`src/rtl/lsu_pkg.sv`:
```
// Shared definitions for the load/store unit: op codes, access sizes, FSM states.
package lsu_pkg;

  localparam int IDX_W = 6;

  localparam logic [2:0] OP_B  = 3'b000;
  localparam logic [2:0] OP_H  = 3'b001;
  localparam logic [2:0] OP_W  = 3'b010;
  localparam logic [2:0] OP_BU = 3'b100;
  localparam logic [2:0] OP_HU = 3'b101;

  typedef enum logic [1:0] {SZ_B, SZ_H, SZ_W} size_t;

  typedef enum logic {IDLE, MERGE} state_t;

  // Illegal codes fall through to a word access.
  function automatic size_t op_size(input logic [2:0] op);
    case (op)
      OP_B, OP_BU: return SZ_B;
      OP_H, OP_HU: return SZ_H;
      default:     return SZ_W;
    endcase
  endfunction

endpackage

```
`src/rtl/lsu_lane.sv`:
```
// Byte-lane steering: little-endian load extract/extend and store merge into a word.
module lsu_lane
  import lsu_pkg::*;
(
  input  logic [2:0]  op,
  input  logic [1:0]  lo,
  input  logic [31:0] word,
  input  logic [31:0] wdata,
  output logic [31:0] ldata,
  output logic [31:0] mword
);

  logic [7:0]  b;
  logic [15:0] h;
  logic        sx;

  always_comb begin
    b     = word[{lo, 3'b000} +: 8];
    h     = lo[1] ? word[31:16] : word[15:0];
    sx    = ~op[2];
    ldata = word;
    mword = word;
    case (op_size(op))
      SZ_B: begin
        ldata = {{24{sx & b[7]}}, b};
        mword[{lo, 3'b000} +: 8] = wdata[7:0];
      end
      SZ_H: begin
        ldata = {{16{sx & h[15]}}, h};
        if (lo[1]) mword[31:16] = wdata[15:0];
        else       mword[15:0]  = wdata[15:0];
      end
      default: begin
        ldata = word;
        mword = wdata;
      end
    endcase
  end

endmodule

```
`src/rtl/lsu.sv`:
```
// Load/store unit with read-modify-write for sub-word stores.
// Define LSU_MISALIGN_EXC_EN to flag misaligned half/word accesses instead of truncating the address.
module lsu
  import lsu_pkg::*;
(
  input  logic                 clk,
  input  logic                 rst,
  input  logic                 req,
  input  logic                 we,
  input  logic [2:0]           op,
  input  logic [31:0]          addr,
  input  logic [31:0]          wdata,
  output logic                 busy,
  output logic                 done,
  output logic [31:0]          rdata,
  output logic                 exc,
  output logic [IDX_W-1:0]     dm_addr,
  output logic                 dm_rd,
  output logic                 dm_wr,
  output logic [31:0]          dm_wdata,
  input  logic [31:0]          dm_rdata
);

  state_t           state;
  logic [IDX_W-1:0] idx_q;
  logic [1:0]       lo_q;
  logic [2:0]       op_q;
  logic [31:0]      word_q;
  logic [31:0]      wdata_q;
  logic             exc_q;

  size_t            sz;
  logic             accept;
  logic             misal;
  logic             in_merge;
  logic [2:0]       lane_op;
  logic [1:0]       lane_lo;
  logic [31:0]      lane_word;
  logic [31:0]      lane_wdata;
  logic [31:0]      ldata;
  logic [31:0]      mword;
  logic             unused_addr;

  assign unused_addr = ^addr[31:8];

  assign sz       = op_size(op);
  assign in_merge = (state == MERGE);
  assign accept   = !in_merge && req && !rst;

`ifdef LSU_MISALIGN_EXC_EN
  assign misal = ((sz == SZ_H) && addr[0]) || ((sz == SZ_W) && (addr[1:0] != 2'b00));
`else
  assign misal = 1'b0;
`endif

  // One lane instance serves both phases: live request in IDLE, captured request in MERGE.
  assign lane_op    = in_merge ? op_q    : op;
  assign lane_lo    = in_merge ? lo_q    : addr[1:0];
  assign lane_word  = in_merge ? word_q  : dm_rdata;
  assign lane_wdata = in_merge ? wdata_q : wdata;

  lsu_lane u_lane (
    .op    (lane_op),
    .lo    (lane_lo),
    .word  (lane_word),
    .wdata (lane_wdata),
    .ldata (ldata),
    .mword (mword)
  );

  assign busy     = in_merge;
  assign exc      = exc_q;
  assign dm_rd    = 1'b0;
  assign dm_addr  = in_merge ? idx_q : addr[7:2];
  assign dm_wdata = in_merge ? mword : wdata;
  // Reset gates the write combinationally so an aborted merge never reaches memory.
  assign dm_wr    = !rst && (in_merge || (accept && we && (sz == SZ_W) && !misal));

  always_ff @(posedge clk) begin
    if (rst) begin
      state   <= IDLE;
      done    <= 1'b0;
      exc_q   <= 1'b0;
      rdata   <= '0;
      idx_q   <= '0;
      lo_q    <= '0;
      op_q    <= '0;
      word_q  <= '0;
      wdata_q <= '0;
    end else begin
      done  <= 1'b0;
      exc_q <= 1'b0;
      case (state)
        IDLE: begin
          if (req) begin
            idx_q   <= addr[7:2];
            lo_q    <= addr[1:0];
            op_q    <= op;
            word_q  <= dm_rdata;
            wdata_q <= wdata;
            if (misal) begin
              done  <= 1'b1;
              exc_q <= 1'b1;
              rdata <= '0;
            end else if (we && (sz != SZ_W)) begin
              state <= MERGE;
            end else begin
              done  <= 1'b1;
              rdata <= we ? '0 : ldata;
            end
          end
        end
        MERGE: begin
          state <= IDLE;
          done  <= 1'b1;
          rdata <= '0;
        end
        default: state <= IDLE;
      endcase
    end
  end

endmodule
```
`config.mk`:
```
export PLATFORM = asap7
export DESIGN_NAME = lsu
export DESIGN_NICKNAME = d
export VERILOG_FILES = /design/src/rtl/lsu_pkg.sv /design/src/rtl/lsu_lane.sv /design/src/rtl/lsu.sv
export SDC_FILE = /design/constraint.sdc
export NUM_CORES = 1
export LEC_CHECK = 0
export BUFFER_PORTS_ARGS = -buffer_cell BUFx4_ASAP7_75t_R
export CAP_MARGIN = 20
export CORE_ASPECT_RATIO = 0.75
export CORE_UTILIZATION = 58
export CORNER = TC
export DETAILED_ROUTE_END_ITERATION = 8
export PLACE_DENSITY = 0.85
export SYNTH_ARGS = -nofsm -noshare
export SYNTH_HDL_FRONTEND = slang
export SYNTH_SLANG_ARGS = --single-unit
```
`constraint.sdc`:
```
# times in ps, capacitances in fF
create_clock -name clk -period 600 [get_ports clk]
set_input_delay 60 -clock clk [delete_from_list [all_inputs] [get_ports clk]]
set_output_delay 60 -clock clk [all_outputs]
set_load 1 [all_outputs]
```
==> flow_summary.toml, run 1 <==
[clock_network]
htreeDepth = 3
ctsHoldBuffers = 0
clk_pin_slew_worst_paths_ps = 31
cts_tree = "built"
cts_sinks = 109
cts_resized = 0
numCtsBuffers = 9
insertion_delay_ps = 70
clock_path_buffers = 2
root_buffer = "BUFx4"
post_cts.repair.setup_buffers = 0

[yosys]
syn_area_um2 = 106
synthDistinctLibCells = 39
ys_async_sr_fraction_pct = 0
ys_seq_elements = 109
synth_top_area_share_pct = 29.9
avgSynthCellArea_um2 = 0.123
ys_top_cells_by_area = "DFFHQNx1 (30%), OA211x2 (13%), NAND2x1 (11%)"
synthCells = 864
yosys_warnings = 1
yosysTopAreaCell = "DFFHQNx1"
synth_flop_cell = "DFFHQNx1"
synth_seq_area_share_pct = 29.9

[timing]
hold_slack_ps = 23.9
setup_viol = 0
period_share_pct = 91.7
min_period_ps = 550
slew_violations = 51
hold_viol = 0
slew_headroom_pct = -15.0
skew_ps = 5.71
setup_tns_ps = 0
max_clock_freq_ghz = 1.82
setup_slack_ps = 49.8
tightest_slew_ps = 368
rsz0062_at_grt = "false"

[power_and_ir_drop]
clkPwrFrac_pct = 27.9
p_sw_mw = 0.160
vdd.ir_drop.worst_mv = 2.27
p_int_mw = 0.393
sequentialPowerShare_pct = 43.8
power_frac_comb_pct = 28.3
swShare_pct = 29.0
p_per_area_mw_per_mm2 = 4570
power.leakage_nw = 104

[setup_path]
max_stage_delay_ps = 74
crit_start = "busy"
cp.arrival_ps = 490
cp-start-kind = "register"
cp.required_ps = 540
cp_num_cells = 7
path_cells = "INVx4 -> NAND2x1 -> AND2x2 -> OAI21x1 -> AO21x1 -> AOI21x1 -> BUFx4"
path_max_fanout = 65
worst-r2r-cell-count = 7
reg2reg_from = "busy"
cp-endpoint = "dm_wdata[7]"
regToRegSetupSlack_ps = 129
r2r_end = "rdata[22]"
worst_setup_path_end_kind = "output port"
path_buf_inv = 2
crit_family = "simple AND/OR/NAND/NOR gates"
criticalPathCategory = "register to output port"
slowest_stage = "DFFHQNx2"

[cells_and_area]
finalCoreUtilization_pct = 67.0
antenna_cells = 0
areaGrowthSynthToFinish_pct = 13.8
design.final.nets = 1061
drive_above_1_share_pct = 46.5

[grt]
track_usage_pct = 12.8
overflow = 0
grt_max_degree = 152
first_global_vias = 7709
grt_use_m4_pct = 4.88
use_m3_pct = 23.7
grt_pass1_wl_mm = 3.98
grtUsagem2_pct = 31.6
busiest_layer = "M2"

[drt]
ant_nets = 0
drc = 0
wl_m3_mm = 1.19
num_vias = 8729
vias_per_cell = 8.33
routedWlPerCell_um = 2.48
routed_wl_mm = 2.60
drt_iter0_drc = 255
wl_m4_um = 410
drtPass1Iterations = 5
wl_m2_um = 921

[floorplanning]
die_area_um2 = 242
num_rows = 43
ios = 178
core_um2 = 181
die_w_um = 17.6
start_util_pct = 58.9
die_y_um = 13.7

[outcome]
violations = "max-slew violations"
status = "finished with violations"

[placed_design]
dp_hpwl_mm = 1.92
place_ws_ps = 130
place.gp.congestion = 0.629
numPortBuffers = 151

[flow_run]
cap_violations = 0

[hold_path]
min_path_type = "input pin to register"
-- Yosys cell counts, drive strengths merged (2+ instances only) --
library cell and n:
AND2 13, AND3 15, AND4 10, AO21 33
AO22 7, AO221 21, AO32 5, AOI21 23
AOI211 19, AOI22 3, BUF 75, DFFHQN 109
INV 68, NAND2 137, NAND3 2, NOR2 30
OA21 83, OA211 114, OA22 12, OA222 8
OAI21 17, OAI22 2, OR2 35, OR3 17
OR4 2
-- sequential cells by signal (all words and copies together) (netlist names) --
signal,count
op_q,3
done,1
rdata,32
word_q,32
wdata_q,32
idx_q,6
busy,1
lo_q,2
-- worst min-delay path, delay by kind of cell --
kind                   cells  cell delay (ps)
buffers and inverters      2               32
AND/OR/NAND/NOR            1               18
-- power by group through the flow --
| stage | logic [mW] | registers, mW | clock network, mW |
|---|---|---|---|
| after floorplan | 0.117 | 0.249 | 0 |
| after global placement | 0.153 | 0.251 | 0 |
| after detailed placement | 0.154 | 0.251 | 0 |
| after CTS | 0.155 | 0.242 | 0.155 |
| after global routing | 0.162 | 0.243 | 0.160 |
| final | 0.156 | 0.242 | 0.155 |
-- how the worst min path moves through the flow --
stage | start | to | depth (start not counted)
2_1_floorplan | rdata[6] | rdata[6] | 2
3_3_place_gp | rdata[6] | rdata[6] | 2
3_5_place_dp | rdata[6] | rdata[6] | 2
4_1_cts | op[1] | busy | 3
5_1_grt | addr[3] | idx_q[1] | 2
6_report | op[1] | busy | 3
-- stage by stage --
step                instance area [um2]  std cells  power, mW
floorplan                           106        865      0.366
global placement                    118       1033      0.404
detailed placement                  118       1033      0.405
CTS                                 121       1048      0.552
global route                        121       1048      0.565
finish                              121       1048      0.553
-- final cells by class --
class / instances / area [um2]
Multi-Input combinational cell: 611 / 65.0
Fill cell: 1026 / 59.6
Sequential cell: 109 / 31.8
Timing Repair Buffer: 157 / 16.1
Inverter: 68 / 3.05
Tap cell: 86 / 2.51
Clock buffer: 13 / 2.30
Clock inverter: 2 / 0.190
Tie cell: 2 / 0.0875
-- routing by layer --
metal	part of all wire, %	up-vias
M1	-	3284
M2	35	4617
M3	46	718
M4	16	105
M5	2.8	5
M6	0.12	0
M7	0	-
-- logic make-up after synthesis --
logic type	Yosys count	synth area share, %
AO/OA/AOI/OAI	350	39.2
buffers and inverters	143	8.91
flip-flops	109	29.9
other	1	0.0412
AND/OR/NAND/NOR	261	21.9
-- layout by cell type, fill, tap and decap left out, drive strengths merged --
master | netlist | final
NOR2 | 30 | 30
OA21 | 83 | 83
AOI22 | 3 | 3
OAI21 | 17 | 17
NAND2 | 137 | 137
AOI221 | 1 | 1
AND2 | 13 | 13
OR2 | 35 | 35
NAND3 | 2 | 2
AO21 | 33 | 33
AND3 | 15 | 15
INV | 68 | 70
OR3 | 17 | 17
AOI21 | 23 | 23
TIELO | 1 | 2
BUF | 75 | 170
AND4 | 10 | 10
AO22 | 7 | 7
OA33 | 1 | 1
OA221 | 1 | 1
OA211 | 114 | 114
AO32 | 5 | 5
OAI22 | 2 | 2
AOI211 | 19 | 19
OR4 | 2 | 2
OA222 | 8 | 8
OA22 | 12 | 12
AO221 | 21 | 21
DFFHQN | 109 | 109
No activity file was read; power rests on OpenSTA's default activity.
==> run 2: changes to the inputs <==
--- a/config.mk
+++ b/config.mk
@@ -7,7 +7,7 @@
 export LEC_CHECK = 0
 export BUFFER_PORTS_ARGS = -buffer_cell BUFx4_ASAP7_75t_R
 export CAP_MARGIN = 20
-export CORE_ASPECT_RATIO = 0.75
+export CORE_ASPECT_RATIO = 1.2
 export CORE_UTILIZATION = 58
 export CORNER = TC
 export DETAILED_ROUTE_END_ITERATION = 8
==> constraint.sdc (replaced) <==
# times in ps, capacitances in fF
create_clock -name clk -period 600 [get_ports clk]
set_input_delay 0 -clock clk [delete_from_list [all_inputs] [get_ports clk]]
set_output_delay 0 -clock clk [all_outputs]
set_load 1 [all_outputs]
==> run 2 against run 1 <==
Clock power about the same. Register-to-register slack improved by 20 ps. Final area increased by 14%. Utilization increased by 9.9 points. Count of clock-buffer cells in the layout increased by 1. Global-route usage increased by 1.8 points. Via count increased by 14%. Maximum frequency increased by 4.2%. First-iteration DRC count increased by 47%. Flip-flop and latch count unchanged. The flow now finishes without violations. Die area decreased by 0.14%. Sequential share of layout area decreased by 3.2 points.
==> flow_summary.toml, run 2 (same netlist as run 1, synthesis figures left out) <==
[timing]
skew_ps = 6.43
period_share_pct = 88.0
hold_slack_ps = 2.29
setup_slack_ps = 72.2
setup_viol = 0
slew_violations = 0
setup_tns_ps = 0
hold_viol = 0
min_period_ps = 528
tightest_slew_ps = 265
max_clock_freq_ghz = 1.89
slew_headroom_pct = 17.2
rsz0062_at_grt = "false"

[clock_network]
cts_resized = 0
post_cts.repair.setup_buffers = 0
cts_tree = "built"
numCtsBuffers = 9
root_buffer = "BUFx4"
htreeDepth = 3
clk_pin_slew_worst_paths_ps = 32
insertion_delay_ps = 71
clock_path_buffers = 2
cts_sinks = 109

[cells_and_area]
design.final.nets = 1280
final_area_um2 = 138
seq_area_um2 = 31.8
areaGrowthSynthToFinish_pct = 29.9
finalCoreUtilization_pct = 76.9
drive_above_1_share_pct = 56.4
fillerInstances = 821
final_cells = 1290
antenna_cells = 0
mostFrequentLayoutCells = "BUFx2 (220), BUFx4 (160), NAND2x1 (136)"
layout_commonest_cell = "BUFx2"
multiInputGateArea_um2 = 65.0
top_regs = "rdata: 32 flops, wdata_q: 32 flops, word_q: 32 flops"

[setup_path]
regToRegSetupSlack_ps = 149
worst_setup_path_end_kind = "output port"
cp.required_ps = 600
cp-start-kind = "register"
crit_top_cell = "OA21x2"
path_cells = "INVx4 -> BUFx6f -> OR2x2 -> OA21x2 -> AO21x1 -> AO221x1 -> OA21x2 -> BUFx4"
criticalPathCategory = "register to output port"
path_max_fanout = 72
slowest_stage = "DFFHQNx2"
max_stage_delay_ps = 115
cp.arrival_ps = 528

[outcome]
status = "completed"

[power_and_ir_drop]
power_mw = 0.585
p_sw_mw = 0.172
clkPwrFrac_pct = 27.0
p_per_area_mw_per_mm2 = 4240
p_int_mw = 0.413
power_frac_comb_pct = 31.5
sequentialPowerShare_pct = 41.5
power.leakage_nw = 121
swShare_pct = 29.4
vdd.ir_drop.worst_mv = 1.46

[grt]
grt_pass1_wl_mm = 4.55
first_global_vias = 9088
track_usage_pct = 14.6
overflow = 0
grt_max_degree = 152

[drt]
routedWlPerCell_um = 2.31
routed_wl_mm = 2.98
drt_iter0_drc = 375
ant_nets = 0
drtPass1Iterations = 5
drc = 0
num_vias = 9909
vias_per_cell = 7.68

[placed_design]
dp_hpwl_mm = 1.89
numPortBuffers = 151
dp_cells = 1055
place_ws_ps = 155
place_area_um2 = 119
place.gp.congestion = 0.588

[floorplanning]
die_y_um = 16.8
die_w_um = 14.4
start_util_pct = 59.2
ios = 178
die_area_um2 = 242
core_um2 = 180
num_rows = 54

[flow_run]
cap_violations = 0

[hold_path]
min_path_type = "input pin to register"
run 2: repair_timing:
action	4_1_cts	5_1_grt
hold buffers	202	16
setup endpoints to repair	0	0
endpoints found under the hold margin	100	16
run 2: power by group through the flow:
stage	logic [mW]	registers (mW)	clock network (mW)
after floorplan	0.117	0.249	0
after global placement	0.153	0.251	0
after detailed placement	0.155	0.251	0
after CTS	0.179	0.242	0.157
after global routing	0.191	0.243	0.162
final	0.184	0.243	0.158
run 2: final cells by class:
class	count	area share [%]
timing repair buffer	376	23.5
clock inverter	2	0.127
clock buffer	14	1.72
tap	108	2.28
sequential	109	23.0
tie	2	0.0634
inverter	68	2.21
multi-input combinational	611	47.1
run 2: path summary, 6_finish.rpt:
check / from / to / cells after the start
hold / removal: dm_rdata[8] / word_q[8] / 4
setup reg to reg: busy / rdata[26] / 7
setup / recovery: busy / dm_wdata[27] / 8
hold reg to reg: rdata[6] / rdata[6] / 2
run 2: critical path, delay by kind of cell, from the launching register on:
kind	cells	cell delay, ps
buf+inv	3	143
flops	1	115
simple gates	1	52
compound gates	4	101
run 2: layer usage:
metal  wire, um  vias to the layer above  track usage, %  share of wire [%]
M1            -                     3723               -                  -
M2          951                     5144            32.0                 32
M3         1500                      910            30.5                 50
M4          386                      130            3.39                 13
M5          141                        2            4.80                4.7
M6            1                        0               0              0.034
M7            0                        -               0                  0
==> run 3: changes to the inputs <==
--- a/config.mk
+++ b/config.mk
@@ -8,10 +8,10 @@
 export BUFFER_PORTS_ARGS = -buffer_cell BUFx4_ASAP7_75t_R
 export CAP_MARGIN = 20
 export CORE_ASPECT_RATIO = 1.2
-export CORE_UTILIZATION = 58
+export CORE_UTILIZATION = 56
 export CORNER = TC
 export DETAILED_ROUTE_END_ITERATION = 8
-export PLACE_DENSITY = 0.85
+export PLACE_DENSITY = 0.82
 export SYNTH_ARGS = -nofsm -noshare
 export SYNTH_HDL_FRONTEND = slang
 export SYNTH_SLANG_ARGS = --single-unit
==> constraint.sdc (replaced) <==
# times in ps, capacitances in fF
create_clock -name clk -period 510 [get_ports clk]
set_input_delay 0 -clock clk [delete_from_list [all_inputs] [get_ports clk]]
set_output_delay 0 -clock clk [all_outputs]
set_load 1 [all_outputs]
==> run 3 against run 2 <==
First-iteration DRC count fell by 1.3%. Die area rose by 3.1%. Combinational power rose by 18%. Flip-flop and latch count did not move. Non-clock buffer count rose by 4. Routed wire length fell by 2.0%. Count of clock-buffer cells in the layout fell by 3. Largest power group unchanged.
==> flow_summary.toml, run 3 (same netlist as run 1, synthesis figures left out) <==
[outcome]
status = "completed"

[clock_network]
post_cts.repair.setup_buffers = 0
cts_resized = 0
htreeDepth = 3
cts_tree = "built"
root_buffer = "BUFx4"
clk_pin_slew_worst_paths_ps = 34
insertion_delay_ps = 70
clock_path_buffers = 2
cts_sinks = 109
ctsHoldBuffers = 216
numCtsBuffers = 9

[setup_path]
regToRegSetupSlack_ps = 92
max_stage_delay_ps = 75
cp-start-kind = "register"
reg2reg_from = "busy"
cp.arrival_ps = 504
worst-r2r-cell-count = 6
slowest_stage = "DFFHQNx2"
path_cells = "INVx4 -> NAND2x1 -> AND2x2 -> OAI21x1 -> AO21x1 -> AOI21x1 -> BUFx4"
worst_setup_path_end_kind = "output port"
cp.required_ps = 510
path_max_fanout = 61
r2r_end = "rdata[19]"
criticalPathCategory = "register to output port"

[drt]
routed_wl_mm = 2.92
drtPass1Iterations = 4
num_vias = 9802
vias_per_cell = 7.56
routedWlPerCell_um = 2.25
drc = 0
drt_iter0_drc = 370
ant_nets = 0

[floorplanning]
die_w_um = 14.6
start_util_pct = 57.1
num_rows = 55
die_y_um = 17.1
core_um2 = 186
die_area_um2 = 249
ios = 178

[timing]
skew_ps = 5.41
max_clock_freq_ghz = 1.98
slew_headroom_pct = 27.8
tightest_slew_ps = 231
period_share_pct = 98.9
hold_viol = 0
rsz0062_at_grt = "false"
setup_viol = 0
slew_violations = 0
min_period_ps = 504
setup_tns_ps = 0

[cells_and_area]
top_regs = "rdata: 32 flops, wdata_q: 32 flops, word_q: 32 flops"
mostFrequentLayoutCells = "BUFx2 (221), BUFx4 (160), NAND2x1 (136)"
drive_above_1_share_pct = 56.6
fillerInstances = 889
antenna_cells = 0
multiInputGateArea_um2 = 65.0
seq_area_um2 = 31.8
areaGrowthSynthToFinish_pct = 30.2
final_area_um2 = 138
finalCoreUtilization_pct = 74.4
layout_commonest_cell = "BUFx2"
design.final.nets = 1284

[grt]
grt_pass1_wl_mm = 4.48
grt_max_degree = 152
overflow = 0
track_usage_pct = 14.1
first_global_vias = 9095

[hold_path]
hp-start = "dm_rdata[12]"
min_path_type = "input pin to register"
holdPathStages = 4
hold_path_end = "word_q[12]"

[power_and_ir_drop]
p_per_area_mw_per_mm2 = 4820
power.leakage_nw = 121
power_mw = 0.666
vdd.ir_drop.worst_mv = 1.73

[placed_design]
place_area_um2 = 119
numPortBuffers = 151
dp_hpwl_mm = 1.91
place.gp.congestion = 0.594

[flow_run]
cap_violations = 0
==> run 3: changes by cell type in the layout (fill, tap and decap cells not counted) <==
cell	change
BUFx3	+1
BUFx2	+1
BUFx6f	-1
CKINVDCx5p33	+1
INVx5	-1
INVx6	+2
BUFx10	+2
CKINVDCx6p67	+1
BUFx24	-2
==> run 3: stage by stage <==
| stage | cells | hold WS (ps) | setup WS [ps] |
|---|---|---|---|
| after floorplan | 865 | 13.9 | 221 |
| after global placement | 1058 | 38.2 | 107 |
| after detailed placement | 1058 | 37.9 | 108 |
| after CTS | 1290 | 0.343 | 25.7 |
| after global routing | 1296 | 0.114 | 3.42 |
| final | 1296 | 1.84 | 5.54 |
==> run 3: worst max path at each step <==
stage               start     endpoint  slack, ps  cells past startpoint
floorplan            busy    rdata[16]        221                      9
global placement     busy  dm_wdata[7]        107                      7
detailed placement   busy  dm_wdata[7]        108                      7
CTS                  busy  dm_wdata[7]         26                      7
global route         busy  dm_wdata[7]          3                      7
finish               busy  dm_wdata[7]          6                      7
==> run 3: report_power, final <==
part | internal, mW | total [mW] | switching (mW)
sequential | 0.270 | 0.285 | 0.0154
combinational | 0.121 | 0.218 | 0.0964
clock | 0.0668 | 0.164 | 0.0968
total | 0.458 | 0.666 | 0.208
==> run 3: layout make-up <==
class / instances / area share [%]
clock inverters: 5 / 0.706
clock buffers: 11 / 1.13
flip-flops and latches: 109 / 23.0
repair buffers: 380 / 23.7
tie cells: 2 / 0.0632
inverters: 68 / 2.20
multi-input cells: 611 / 46.9
well taps: 110 / 2.32
==> run 3: critical path: cells and delay by family, from the launching register on <==
kind | cells | cell delay [ps]
AND/OR/NAND/NOR | 2 | 138
AO/OA/AOI/OAI | 3 | 110
buffers and inverters | 2 | 91
flip-flops | 1 | 75
==> run 3: routing by layer <==
layer	track usage, %	vias up	share of wire, %	wire, um
M7	0	-	0	0
M6	0	0	0.069	2
M5	4.34	2	3.8	111
M4	2.92	117	12	351
M3	30.4	723	51	1500
M2	30.8	5229	33	952
M1	-	3731	-	-
